## config.mk

```make
export PLATFORM = ihp-sg13g2
export DESIGN_NAME = irrigation_timer_flat
export DESIGN_NICKNAME = d
export VERILOG_FILES = /design/src/rtl/irrigation_timer_pkg.sv /design/src/rtl/irrigation_timer_if.sv /design/src/rtl/irrigation_timer_tick_sync.sv /design/src/rtl/irrigation_timer.sv /design/src/flat_wrapper.sv
export SDC_FILE = /design/constraint.sdc
export NUM_CORES = 1
export LEC_CHECK = 0
export BUFFER_PORTS_ARGS = -buffer_cell sg13g2_buf_2
export CORE_AREA = 25 25 98 173
export DETAILED_ROUTE_END_ITERATION = 7
export DIE_AREA = 0 0 123 198
export PLACE_DENSITY = 0.86
export SYNTH_ARGS = -nofsm -noshare
export SYNTH_HDL_FRONTEND = slang
export SYNTH_SLANG_ARGS = --single-unit
```

## constraint.sdc

```tcl
create_clock -name clock -period 4.23 [get_ports clock]
set_input_delay 1.269 -clock clock [delete_from_list [all_inputs] [get_ports clock]]
set_output_delay 1.269 -clock clock [all_outputs]
set_load 0.005 [all_outputs]
```

## src/rtl/irrigation_timer_pkg.sv

```systemverilog
// irrigation_timer_pkg: shared state type, limits and BCD helpers for the irrigation timer
package irrigation_timer_pkg;
  typedef enum logic [1:0] {IDLE, RUN, DONE, FAULT} state_t;
  localparam int MAX_SECONDS = 99;
  localparam int DIGIT_W = 4;
  function automatic logic [2*DIGIT_W-1:0] to_bcd(input logic [7:0] bin);
    logic [7:0] r;
    logic [DIGIT_W-1:0] t;
    r = bin > 8'(MAX_SECONDS) ? 8'(MAX_SECONDS) : bin;
    t = '0;
    for (int i = 0; i < 9; i++) begin
      if (r >= 8'd10) begin
        r = r - 8'd10;
        t = t + 1'b1;
      end
    end
    return {t, r[DIGIT_W-1:0]};
  endfunction
  function automatic logic [2*DIGIT_W-1:0] bcd_dec(input logic [2*DIGIT_W-1:0] v);
    return v[DIGIT_W-1:0] == '0 ? {v[2*DIGIT_W-1:DIGIT_W] - 1'b1, DIGIT_W'(9)}
                                : {v[2*DIGIT_W-1:DIGIT_W], v[DIGIT_W-1:0] - 1'b1};
  endfunction
endpackage

```

## src/rtl/irrigation_timer_if.sv

```systemverilog
// irrigation_timer_if: control and status bundle between the irrigation controller and the timer
interface irrigation_timer_if;
  logic start;
  logic abort;
  logic [7:0] duration;
  logic valve;
  logic busy;
  logic done;
  logic fault;
  logic [7:0] remaining_bcd;
  modport master(output start, abort, duration, input valve, busy, done, fault, remaining_bcd);
  modport slave(input start, abort, duration, output valve, busy, done, fault, remaining_bcd);
endinterface

```

## src/rtl/irrigation_timer_tick_sync.sv

```systemverilog
// tick_sync: two-flop synchronizer with rising-edge pulse for a slow asynchronous tick
module tick_sync (
  input  logic clock,
  input  logic reset_n,
  input  logic async_in,
  output logic pulse
);
  logic s1, s2, prev;
  always_ff @(posedge clock) begin
    if (!reset_n) {s1, s2, prev} <= '0;
    else {s1, s2, prev} <= {async_in, s1, s2};
  end
  assign pulse = s2 & ~prev;
endmodule

```

## src/rtl/irrigation_timer.sv

```systemverilog
// irrigation_timer: counts a BCD valve-open interval down on the 1 Hz tick, with stall watchdog
module irrigation_timer
  import irrigation_timer_pkg::*;
#(
  parameter int WDOG_CYCLES = 100_000_000,
  parameter int WDOG_W = 27
) (
  input logic clock,
  input logic reset_n,
  input logic tick_in,
  irrigation_timer_if.slave bus
);
  logic tick;
  state_t state, state_n;
  logic [2*DIGIT_W-1:0] rem, rem_n, load;
  logic [WDOG_W-1:0] wdog, wdog_n;
  logic expired;
  tick_sync u_sync (
    .clock(clock),
    .reset_n(reset_n),
    .async_in(tick_in),
    .pulse(tick)
  );
  assign load = to_bcd(bus.duration);
  assign expired = wdog == WDOG_W'(WDOG_CYCLES - 1);
  // abort beats tick, and tick beats watchdog expiry
  always_comb begin
    state_n = state;
    rem_n = rem;
    wdog_n = '0;
    case (state)
      IDLE: if (bus.start && !bus.abort) begin
        rem_n = load;
        state_n = load == '0 ? DONE : RUN;
      end
      RUN: if (bus.abort) state_n = IDLE;
      else if (tick) begin
        rem_n = bcd_dec(rem);
        state_n = rem == 8'h01 ? DONE : RUN;
      end
      else if (expired) state_n = FAULT;
      else wdog_n = wdog + 1'b1;
      DONE: state_n = IDLE;
      FAULT: state_n = bus.abort ? IDLE : FAULT;
      default: state_n = IDLE;
    endcase
  end
  always_ff @(posedge clock) begin
    if (!reset_n) begin
      state <= IDLE;
      rem <= '0;
      wdog <= '0;
    end else begin
      state <= state_n;
      rem <= rem_n;
      wdog <= wdog_n;
    end
  end
  assign bus.valve = state == RUN;
  assign bus.busy = state == RUN || state == FAULT;
  assign bus.done = state == DONE;
  assign bus.fault = state == FAULT;
  assign bus.remaining_bcd = rem;
endmodule

```

## src/flat_wrapper.sv

```systemverilog
// flat-port wrapper written by rule: the top's interface ports become plain ports
module irrigation_timer_flat import irrigation_timer_pkg::*;
#(
  parameter int WDOG_CYCLES = 100_000_000,
  parameter int WDOG_W = 27
)
  (clock, reset_n, tick_in, bus_start, bus_abort, bus_duration, bus_valve, bus_busy, bus_done, bus_fault, bus_remaining_bcd);
  irrigation_timer_if bus_i ();
  input logic clock;
  input logic reset_n;
  input logic tick_in;
  input wire logic [$bits(bus_i.start)-1:0] bus_start;
  input wire logic [$bits(bus_i.abort)-1:0] bus_abort;
  input wire logic [$bits(bus_i.duration)-1:0] bus_duration;
  output wire logic [$bits(bus_i.valve)-1:0] bus_valve;
  output wire logic [$bits(bus_i.busy)-1:0] bus_busy;
  output wire logic [$bits(bus_i.done)-1:0] bus_done;
  output wire logic [$bits(bus_i.fault)-1:0] bus_fault;
  output wire logic [$bits(bus_i.remaining_bcd)-1:0] bus_remaining_bcd;
  assign bus_i.start = bus_start;
  assign bus_i.abort = bus_abort;
  assign bus_i.duration = bus_duration;
  assign bus_valve = bus_i.valve;
  assign bus_busy = bus_i.busy;
  assign bus_done = bus_i.done;
  assign bus_fault = bus_i.fault;
  assign bus_remaining_bcd = bus_i.remaining_bcd;
  irrigation_timer #(.WDOG_CYCLES(WDOG_CYCLES), .WDOG_W(WDOG_W)) u_core (.clock(clock), .reset_n(reset_n), .tick_in(tick_in), .bus(bus_i));
endmodule
```

==> flow_metrics.py, run 1 <==
metrics = {
    "floorplanning": {
        "die-area_mm2": 0.0244,
        "io_pins": 25,
        "rows": 38,
        "die_y_um": 198,
        "initial_core_util_pct": 56.6,
        "die_w_um": 123,
        "taps": 0,
        "core_area_mm2": 0.0104,
    },
    "layout": {
        "final_common_cell": "nor2_1",
        "antenna_cells": 0,
        "drive_above_1_share_pct": 9.30,
        "fill_cells": 573,
        "final_cell_mix": "54 x nor2_1, 40 x dfrbpq_1, 40 x tiehi",
        "final-seq-area_mm2": 0.00196,
        "nets": 499,
        "fin_util_pct": 60.8,
        "multi_input_area_mm2": 0.00347,
        "syn_to_final_growth_pct": 7.46,
    },
    "power_and_ir_drop": {
        "combPwrFrac_pct": 20.0,
        "pwr-share-clk_pct": 25.4,
        "ir_worst_vdd_mv": 1.36,
        "powerDensity_mw_per_mm2": 155,
        "leakagePower_nw": 278,
        "internal-power_mw": 0.761,
        "switchingPower_mw": 0.221,
        "power_frac_seq_pct": 54.7,
        "finalPower_mw": 0.982,
        "sw_frac_of_total_pct": 22.5,
    },
    "synth": {
        "synth-seq-cells": 40,
        "syn-cell-area_mm2": 0.00589,
        "seq_area_frac_synth_pct": 33.3,
        "ys.flop_type": "dfrbpq_1",
        "synth_cell_type_count": 36,
        "synth_area_per_cell_um2": 13.6,
        "syn_inst": 432,
        "yosysWarningCount": 1,
    },
    "grt": {
        "grt_pass1_wl_um": 17900,
        "grt_max_degree": 9,
        "antenna_found_initial": 0,
        "grt_pass1_vias": 2946,
        "overflow": 0,
        "grt_usage_pct": 6.32,
    },
    "sta": {
        "fin_crit_sh_pct": 91.7,
        "fin_crit_ps": 3880,
        "rsz0062_at_grt": "no",
        "finClkSkew_ps": 2.92,
        "hold_viol": 0,
        "setup_violations": 0,
        "tns_ps": 0,
        "worst_pin_slew_ps": 383,
        "fmax_mhz": 258,
        "hold_ws_ps": 263,
        "drv_fanout": 0,
        "max-slew-margin-rel_pct": 84.7,
        "drv_slew": 0,
    },
    "clocking": {
        "cts_setup_buffers": 0,
        "clk_pin_slew_ps": 30,
        "post_cts_resized": 0,
        "clk_latency_ps": 170,
        "clock_sinks": 40,
        "htreeDepth": 3,
        "cts-buffers-inserted": 9,
        "cts_tree": "built",
        "cts_root_buffer": "buf_8",
        "ctsHoldBuffers": 0,
        "cts_buffer_depth": 2,
    },
    "drt": {
        "post-route-drc-count": 0,
        "wl_metal2_um": 6360,
        "avgViaCountPerCell": 6.51,
        "vias": 3152,
        "drt_iter0_markers": 294,
        "drt_pass1_iterations": 5,
        "wl_metal3_um": 3420,
        "wirelength_um": 10800,
        "dr_wl_metal4_um": 1040,
        "ant_nets": 0,
        "drt-wirelength-per-cell_um": 22.4,
    },
    "setup_path": {
        "arrival_ps": 3930,
        "critPathMaxFanout": 8,
        "required_ps": 4280,
        "crit_path_end_kind": "flip-flop",
        "critPathKind": "primary input to flip-flop",
        "start_kind": "primary input",
    },
    "run_status": {
        "outcome": "finished, final reports clean",
    },
    "place": {
        "port_buffers": 24,
        "hpwl_um": 8960,
        "gp_congestion": 0.497,
    },
    "job": {
        "max-cap-violations": 0,
    },
    "worst_hold_path": {
        "hp-class": "flip-flop to flip-flop",
    },
}
## flip-flops by register name, indices dropped and copies added, names as in the netlist
signal	count
u_core.u_sync.s2	1
u_core.u_sync.s1	1
u_core.state	2
u_core.bus.remaining_bcd	8
u_core.wdog	27
u_core.u_sync.prev	1
## synth_stat cells, drive strengths merged (5+ instances only)
| library cell | n | area share [%] |
|---|---|---|
| nor2b | 10 | 1.5 |
| nand4 | 6 | 1.1 |
| and2 | 20 | 3.1 |
| nor2 | 57 | 7.2 |
| a22oi | 6 | 1.1 |
| nand3 | 20 | 3.1 |
| xor2 | 15 | 3.7 |
| inv | 15 | 1.4 |
| or3 | 5 | 1.1 |
| buf | 34 | 6.4 |
| mux2 | 6 | 1.9 |
| dfrbpq | 40 | 33 |
| nor4 | 5 | 1.3 |
| a21oi | 26 | 4.4 |
| xnor2 | 18 | 4.4 |
| a21o | 12 | 2.6 |
| nor3 | 16 | 2.5 |
| or2 | 7 | 1.1 |
| nand2b | 14 | 2.2 |
| o21ai | 35 | 5.4 |
| nand2 | 36 | 4.4 |
| a221oi | 16 | 3.9 |
## power groups by stage
stage          combinational (mW)  clock [mW]  sequential (mW)
6_report                    0.196       0.249            0.537
5_1_grt                     0.216       0.267            0.538
4_1_cts                     0.193       0.253            0.537
3_5_place_dp                0.192           0            0.541
3_3_place_gp                0.188           0            0.541
2_1_floorplan               0.166           0            0.539
## cell type report
cell class                 count  share of cell area, %
multi-input combinational    342                   54.8
sequential                    40                   31.0
timing repair buffer          38                   5.05
tie                           40                   4.59
clock buffer                   9                   3.35
inverter                      15                   1.29
## through the flow
stage               std cells  cell area, um^2  setup WS, ps
floorplan                 471             6170           658
global placement          475             6120           371
detailed placement        475             6120           240
CTS                       484             6330           410
global route              484             6330           172
finish                    484             6330           352
## routing by layer
layer	track usage (%)	up-vias	part of all wire [%]
Metal1	-	1586	-
Metal2	19.6	1401	59
Metal5	0	-	0.037
Metal4	0.549	2	9.6
Metal3	6.87	163	32
## worst max-delay path, stage by stage
cell      delay, ps
buf_2           100
or3_1           210
a221oi_1        340
or3_1           230
a21oi_2         140
mux2_1          160
a221oi_1        180
buf_1           170
nor2_1           60
o21ai_1         250
and2_1          240
mux2_1          130
a22oi_1         120
nor4_2          190
a21o_1          140
## worst paths after layout
path | depth (start not counted) | slack, ps | end | startpoint
min | 1 | 260 | u_core.u_sync.s2$_SDFF_PN0_ | u_core.u_sync.s1$_SDFF_PN0_
max | 15 | 350 | u_core.state[1]$_SDFFE_PN0P_ | bus_duration[4]
min reg2reg | 1 | 260 | u_core.u_sync.s2$_SDFF_PN0_ | u_core.u_sync.s1$_SDFF_PN0_
max reg2reg | 13 | 1720 | u_core.wdog[26]$_SDFF_PP0_ | u_core.wdog[0]$_SDFF_PP0_
## kinds of logic (layout without fill, tap and decap cells)
kind of cell	Yosys count	count (layout)	share of synthesized area, %
other cells	1	40	0.123
buf+inv	49	62	7.76
flops	40	40	33.3
compound gates	95	95	17.4
simple gates	208	208	31.4
xor+xnor	33	33	8.13
mux	6	6	1.88
Power figures use the tool's default switching activity.
==> inputs of run 2 (changes only) <==
Settings changed: GPL_TIMING_DRIVEN from default to 0.
==> run 2 against run 1 <==
Effect of this change: critical path depth grew 5; sequential share of layout area decreased by 1.5 points; combinational power is 12% higher; via count increased by 2.0%; highest routed layer is now Metal4.
==> flow_metrics.py, run 2 (synthesis results as in run 1) <==
metrics = {
    "grt": {
        "grt_max_degree": 9,
        "metal2_usage_pct": 20.7,
        "overflow": 0,
        "busiest_layer": "Metal2",
        "use_metal4_pct": 0.909,
        "grt_pass1_vias": 2855,
        "use_metal3_pct": 6.33,
        "grt_usage_pct": 6.50,
        "grt_pass1_wl_um": 18000,
        "antenna_found_initial": 0,
    },
    "layout": {
        "nets": 526,
        "drive_above_1_share_pct": 11.5,
        "layout.cells.non_filler": 511,
        "largest_register_ffs": 27,
        "final_common_cell": "nor2_1",
        "final_cell_area_mm2": 0.00665,
        "largest-register": "u_core.wdog",
        "fill_cells": 534,
        "final_cell_mix": "54 x nor2_1, 40 x dfrbpq_1, 40 x tiehi",
        "antenna_cells": 0,
        "syn_to_final_growth_pct": 12.8,
    },
    "place": {
        "hpwl_um": 9540,
        "pre_cts_ws_ps": 132,
        "placed_cells": 502,
        "port_buffers": 20,
        "gp_congestion": 0.467,
        "placed_area_mm2": 0.00643,
    },
    "floorplanning": {
        "core_area_mm2": 0.0104,
        "die-area_mm2": 0.0244,
        "rows": 38,
        "die_y_um": 198,
        "taps": 0,
        "initial_core_util_pct": 56.6,
        "io_pins": 25,
        "die_w_um": 123,
    },
    "job": {
        "max-cap-violations": 0,
    },
    "sta": {
        "drv_fanout": 0,
        "fin_crit_ps": 3940,
        "setup_slack_ps": 292,
        "rsz0062_at_grt": "no",
        "hold_viol": 0,
        "max-slew-margin-rel_pct": 86.6,
        "setup_violations": 0,
        "worst_pin_slew_ps": 337,
        "drv_slew": 0,
        "finClkSkew_ps": 2.52,
        "fin_crit_sh_pct": 93.1,
        "tns_ps": 0,
        "fmax_mhz": 254,
    },
    "setup_path": {
        "cp_slowest_cell": "mux2_1",
        "cp_slowest_stage_delay_ps": 210,
        "required_ps": 4280,
        "critPathKind": "primary input to flip-flop",
        "path_cells": "buf_2 -> buf_4 -> buf_1 -> nor2_2 -> a221oi_1 -> buf_2 -> or3_1 -> buf_2 -> a21oi_2 -> mux2_1 -> a221oi_1 -> buf_4 -> nand2b_2 -> mux2_2 -> and2_1 -> buf_8 -> mux2_1 -> a22oi_1 -> nor4_2 -> a21o_1",
        "crit_path_end_kind": "flip-flop",
        "critPathMaxFanout": 8,
        "crit_top_cell": "buf_2",
        "arrival_ps": 3990,
        "start_kind": "primary input",
    },
    "clocking": {
        "clk_latency_ps": 170,
        "cts-buffers-inserted": 9,
        "ctsHoldBuffers": 0,
        "cts_buffer_depth": 2,
        "cts_tree": "built",
        "cts_setup_buffers": 0,
        "clock_sinks": 40,
        "clk_pin_slew_ps": 30,
        "htreeDepth": 3,
        "post_cts_resized": 0,
        "cts_root_buffer": "buf_8",
    },
    "power_and_ir_drop": {
        "finalPower_mw": 1.01,
        "combPwrFrac_pct": 21.9,
        "powerDensity_mw_per_mm2": 151,
        "sw_frac_of_total_pct": 22.5,
        "internal-power_mw": 0.779,
        "switchingPower_mw": 0.226,
        "pwr-share-clk_pct": 24.7,
        "power_frac_seq_pct": 53.4,
        "ir_worst_vdd_mv": 0.727,
        "leakagePower_nw": 269,
    },
    "worst_hold_path": {
        "hp-class": "flip-flop to flip-flop",
    },
    "drt": {
        "drt_iter0_markers": 323,
        "post-route-drc-count": 0,
        "wirelength_um": 11400,
        "ant_nets": 0,
        "avgViaCountPerCell": 6.29,
        "drt_pass1_iterations": 5,
        "drt-wirelength-per-cell_um": 22.3,
        "vias": 3216,
    },
    "run_status": {
        "outcome": "finished, final reports clean",
    },
}
[run 2: final cells by class]
type / count / area (um^2) / share of cell area (%)
clock buffer: 9 / 212 / 3.19
timing repair buffer: 31 / 261 / 3.93
buffer: 34 / 376 / 5.65
inverter: 15 / 81.6 / 1.23
multi-input combinational: 342 / 3470 / 52.1
tie: 40 / 290 / 4.37
sequential: 40 / 1960 / 29.5
[run 2: power groups by stage]
stage / Combinational (mW) / Sequential, mW / Clock [mW]
5_1_grt: 0.242 / 0.538 / 0.267
4_1_cts: 0.217 / 0.537 / 0.254
3_3_place_gp: 0.208 / 0.541 / 0
6_report: 0.220 / 0.537 / 0.249
2_1_floorplan: 0.166 / 0.539 / 0
3_5_place_dp: 0.216 / 0.541 / 0
[run 2: path summary, 6_finish.rpt]
path	from	to	slack, ps	depth (start not counted)
max	bus_duration[6]	u_core.state[1]$_SDFFE_PN0P_	290	20
max reg2reg	u_core.wdog[0]$_SDFF_PP0_	u_core.wdog[26]$_SDFF_PP0_	1760	13
min reg2reg	u_core.u_sync.s1$_SDFF_PN0_	u_core.u_sync.s2$_SDFF_PN0_	270	1
min	u_core.u_sync.s1$_SDFF_PN0_	u_core.u_sync.s2$_SDFF_PN0_	270	1
[run 2: worst max-delay path, delay by kind of cell]
kind                   cells  cell delay (ps)
buffers and inverters      7              750
AND/OR/NAND/NOR            5              720
AO/OA/AOI/OAI              5              690
multiplexers               3              530
[run 2: stage by stage]
stage / hold WS (ps) / util [%]
floorplan: 249 / -
global placement: 252 / 61.0
detailed placement: 260 / 61.8
CTS: 267 / 63.8
global route: 277 / 63.8
finish: 266 / 63.8
[run 2: routing by layer]
layer,routed length (um),up-vias
Metal3,3370,169
Metal4,1300,0
Metal1,-,1640
Metal2,6730,1407
Metal5,0,-
==> inputs of run 3 (changes only) <==
Settings changed: CORE_AREA 25 25 98 173 to 25 25 102 180, DIE_AREA 0 0 123 198 to 0 0 127 205, PLACE_DENSITY 0.86 to 0.79.
==> run 3 against run 2 <==
Effect of this change: sequential power hardly changed; cell area is the same; first-iteration DRC count increased by 3.4%; die area up 6.9%; utilization fell by 6.2 points; clock skew barely moved; final cell count is the same.
==> flow_metrics.py, run 3 (synthesis results as in run 1) <==
metrics = {
    "layout": {
        "antenna_cells": 0,
        "syn_to_final_growth_pct": 12.8,
        "largest-register": "u_core.wdog",
        "final_cell_area_mm2": 0.00665,
        "largest_register_ffs": 27,
        "final_cell_mix": "54 x nor2_1, 40 x dfrbpq_1, 40 x tiehi",
        "fill_cells": 676,
        "drive_above_1_share_pct": 11.5,
        "nets": 526,
        "final_common_cell": "nor2_1",
    },
    "clocking": {
        "clk_latency_ps": 170,
        "cts_buffer_depth": 2,
        "htreeDepth": 3,
        "cts-buffers-inserted": 9,
        "clock_sinks": 40,
        "cts_tree": "built",
        "ctsHoldBuffers": 0,
        "post_cts_resized": 0,
        "clk_pin_slew_ps": 30,
        "cts_setup_buffers": 0,
        "cts_root_buffer": "buf_8",
    },
    "grt": {
        "antenna_found_initial": 0,
        "grt_usage_pct": 6.32,
        "grt_pass1_wl_um": 18500,
        "overflow": 0,
        "grt_pass1_vias": 2921,
        "grt_max_degree": 9,
    },
    "run_status": {
        "outcome": "finished, final reports clean",
    },
    "setup_path": {
        "reg2reg_to": "u_core.wdog[26]$_SDFF_PP0_",
        "cp_slowest_stage_delay_ps": 250,
        "critPathMaxFanout": 8,
        "critPathBufInv": 5,
        "cp_slowest_cell": "nor4_2",
        "crit_path_end_kind": "flip-flop",
        "ff2ff_setup_slack_ps": 1670,
        "r2r_cells": 13,
        "r2r_start": "u_core.wdog[0]$_SDFF_PP0_",
        "critPathKind": "primary input to flip-flop",
        "required_ps": 4280,
        "arrival_ps": 4000,
        "crit_top_cell": "mux2_1",
        "cp_top_family": "compound AO/OA/AOI/OAI gates",
        "start_kind": "primary input",
        "path_cells": "buf_2 -> buf_4 -> buf_1 -> nor4_2 -> mux2_1 -> o21ai_1 -> a21oi_2 -> mux2_1 -> a221oi_1 -> buf_4 -> nand2b_2 -> mux2_2 -> and2_1 -> buf_8 -> mux2_1 -> a22oi_1 -> nor4_2 -> a21o_1",
    },
    "sta": {
        "worst_pin_slew_ps": 338,
        "fmax_mhz": 254,
        "drv_slew": 0,
        "hold_viol": 0,
        "max-slew-margin-rel_pct": 86.5,
        "setup_violations": 0,
        "drv_fanout": 0,
        "tns_ps": 0,
        "finClkSkew_ps": 2.52,
        "rsz0062_at_grt": "no",
        "fin_crit_sh_pct": 93.2,
        "setup_slack_ps": 286,
        "fin_crit_ps": 3940,
    },
    "floorplanning": {
        "taps": 0,
        "die_y_um": 205,
        "rows": 40,
        "core_area_mm2": 0.0115,
        "initial_core_util_pct": 51.0,
        "io_pins": 25,
        "die_w_um": 127,
        "die-area_mm2": 0.0260,
    },
    "power_and_ir_drop": {
        "internal-power_mw": 0.779,
        "combPwrFrac_pct": 22.1,
        "leakagePower_nw": 329,
        "power_frac_seq_pct": 53.3,
        "powerDensity_mw_per_mm2": 152,
        "switchingPower_mw": 0.229,
        "ir_worst_vdd_mv": 1.20,
        "pwr-share-clk_pct": 24.7,
        "sw_frac_of_total_pct": 22.7,
    },
    "drt": {
        "wirelength_um": 11700,
        "ant_nets": 0,
        "drt_iter0_markers": 334,
        "vias": 3301,
        "post-route-drc-count": 0,
        "dr_wl_metal4_um": 1330,
        "avgViaCountPerCell": 6.46,
        "wl_metal3_um": 3490,
        "drt-wirelength-per-cell_um": 23.0,
        "drt_pass1_iterations": 5,
        "wl_metal2_um": 6930,
    },
    "job": {
        "max-cap-violations": 0,
    },
    "place": {
        "gp_congestion": 0.516,
        "port_buffers": 20,
        "pre_cts_ws_ps": 141,
        "placed_area_mm2": 0.00643,
        "hpwl_um": 9750,
    },
    "worst_hold_path": {
        "hp-class": "flip-flop to flip-flop",
        "worstHoldPathCells": 1,
        "min_from": "u_core.u_sync.s1$_SDFF_PN0_",
        "min_to": "u_core.u_sync.s2$_SDFF_PN0_",
    },
}
==> run 3: worst max-delay path by stage <==
stage	start	endpoint	slack (ps)	depth (start not counted)
6_report	bus_duration[6]	u_core.state[1]$_SDFFE_PN0P_	290	18
2_1_floorplan	bus_duration[2]	u_core.state[1]$_SDFFE_PN0P_	660	19
4_1_cts	bus_duration[6]	u_core.state[1]$_SDFFE_PN0P_	310	18
3_3_place_gp	bus_duration[6]	u_core.state[1]$_SDFFE_PN0P_	340	17
3_5_place_dp	bus_duration[6]	u_core.state[1]$_SDFFE_PN0P_	140	18
5_1_grt	bus_duration[6]	u_core.state[1]$_SDFFE_PN0P_	130	18
==> run 3: metal layers <==
metal   share of wire, %  up-vias  GRT usage, %
Metal3                30      188          6.43
Metal2                59     1473          19.8
Metal4                11        0         0.603
Metal5                 0        -             0
Metal1                 -     1640             -
==> run 3: worst reg2reg max path: cells and delay by family (launching register included) <==
kind | cells | stage delay, ps
AND/OR/NAND/NOR | 12 | 2070
XOR/XNOR | 1 | 130
flip-flops | 1 | 220
==> run 3: per-stage QoR <==
step	utilization (%)	power [mW]	hold slack (ps)	std cells
finish	57.6	1.01	267	511
global route	57.6	1.05	278	511
CTS	57.6	1.01	272	511
detailed placement	55.8	0.759	262	502
global placement	55.1	0.751	262	491
floorplan	-	0.705	249	471
==> run 3: final cells by class <==
type,count,area (um^2),area share (%)
flip-flops and latches,40,1960,29.5
clock buffers,9,212,3.19
repair buffers,31,261,3.93
plain buffers,34,376,5.65
multi-input cells,342,3470,52.1
inverters,15,81.6,1.23
tie cells,40,290,4.37
==> run 3: power by group through the flow <==
stage / Sequential [mW] / Combinational [mW] / Clock [mW]
6_report: 0.537 / 0.223 / 0.249
5_1_grt: 0.538 / 0.243 / 0.269
4_1_cts: 0.537 / 0.219 / 0.254
3_5_place_dp: 0.541 / 0.218 / 0
3_3_place_gp: 0.541 / 0.211 / 0
2_1_floorplan: 0.539 / 0.166 / 0
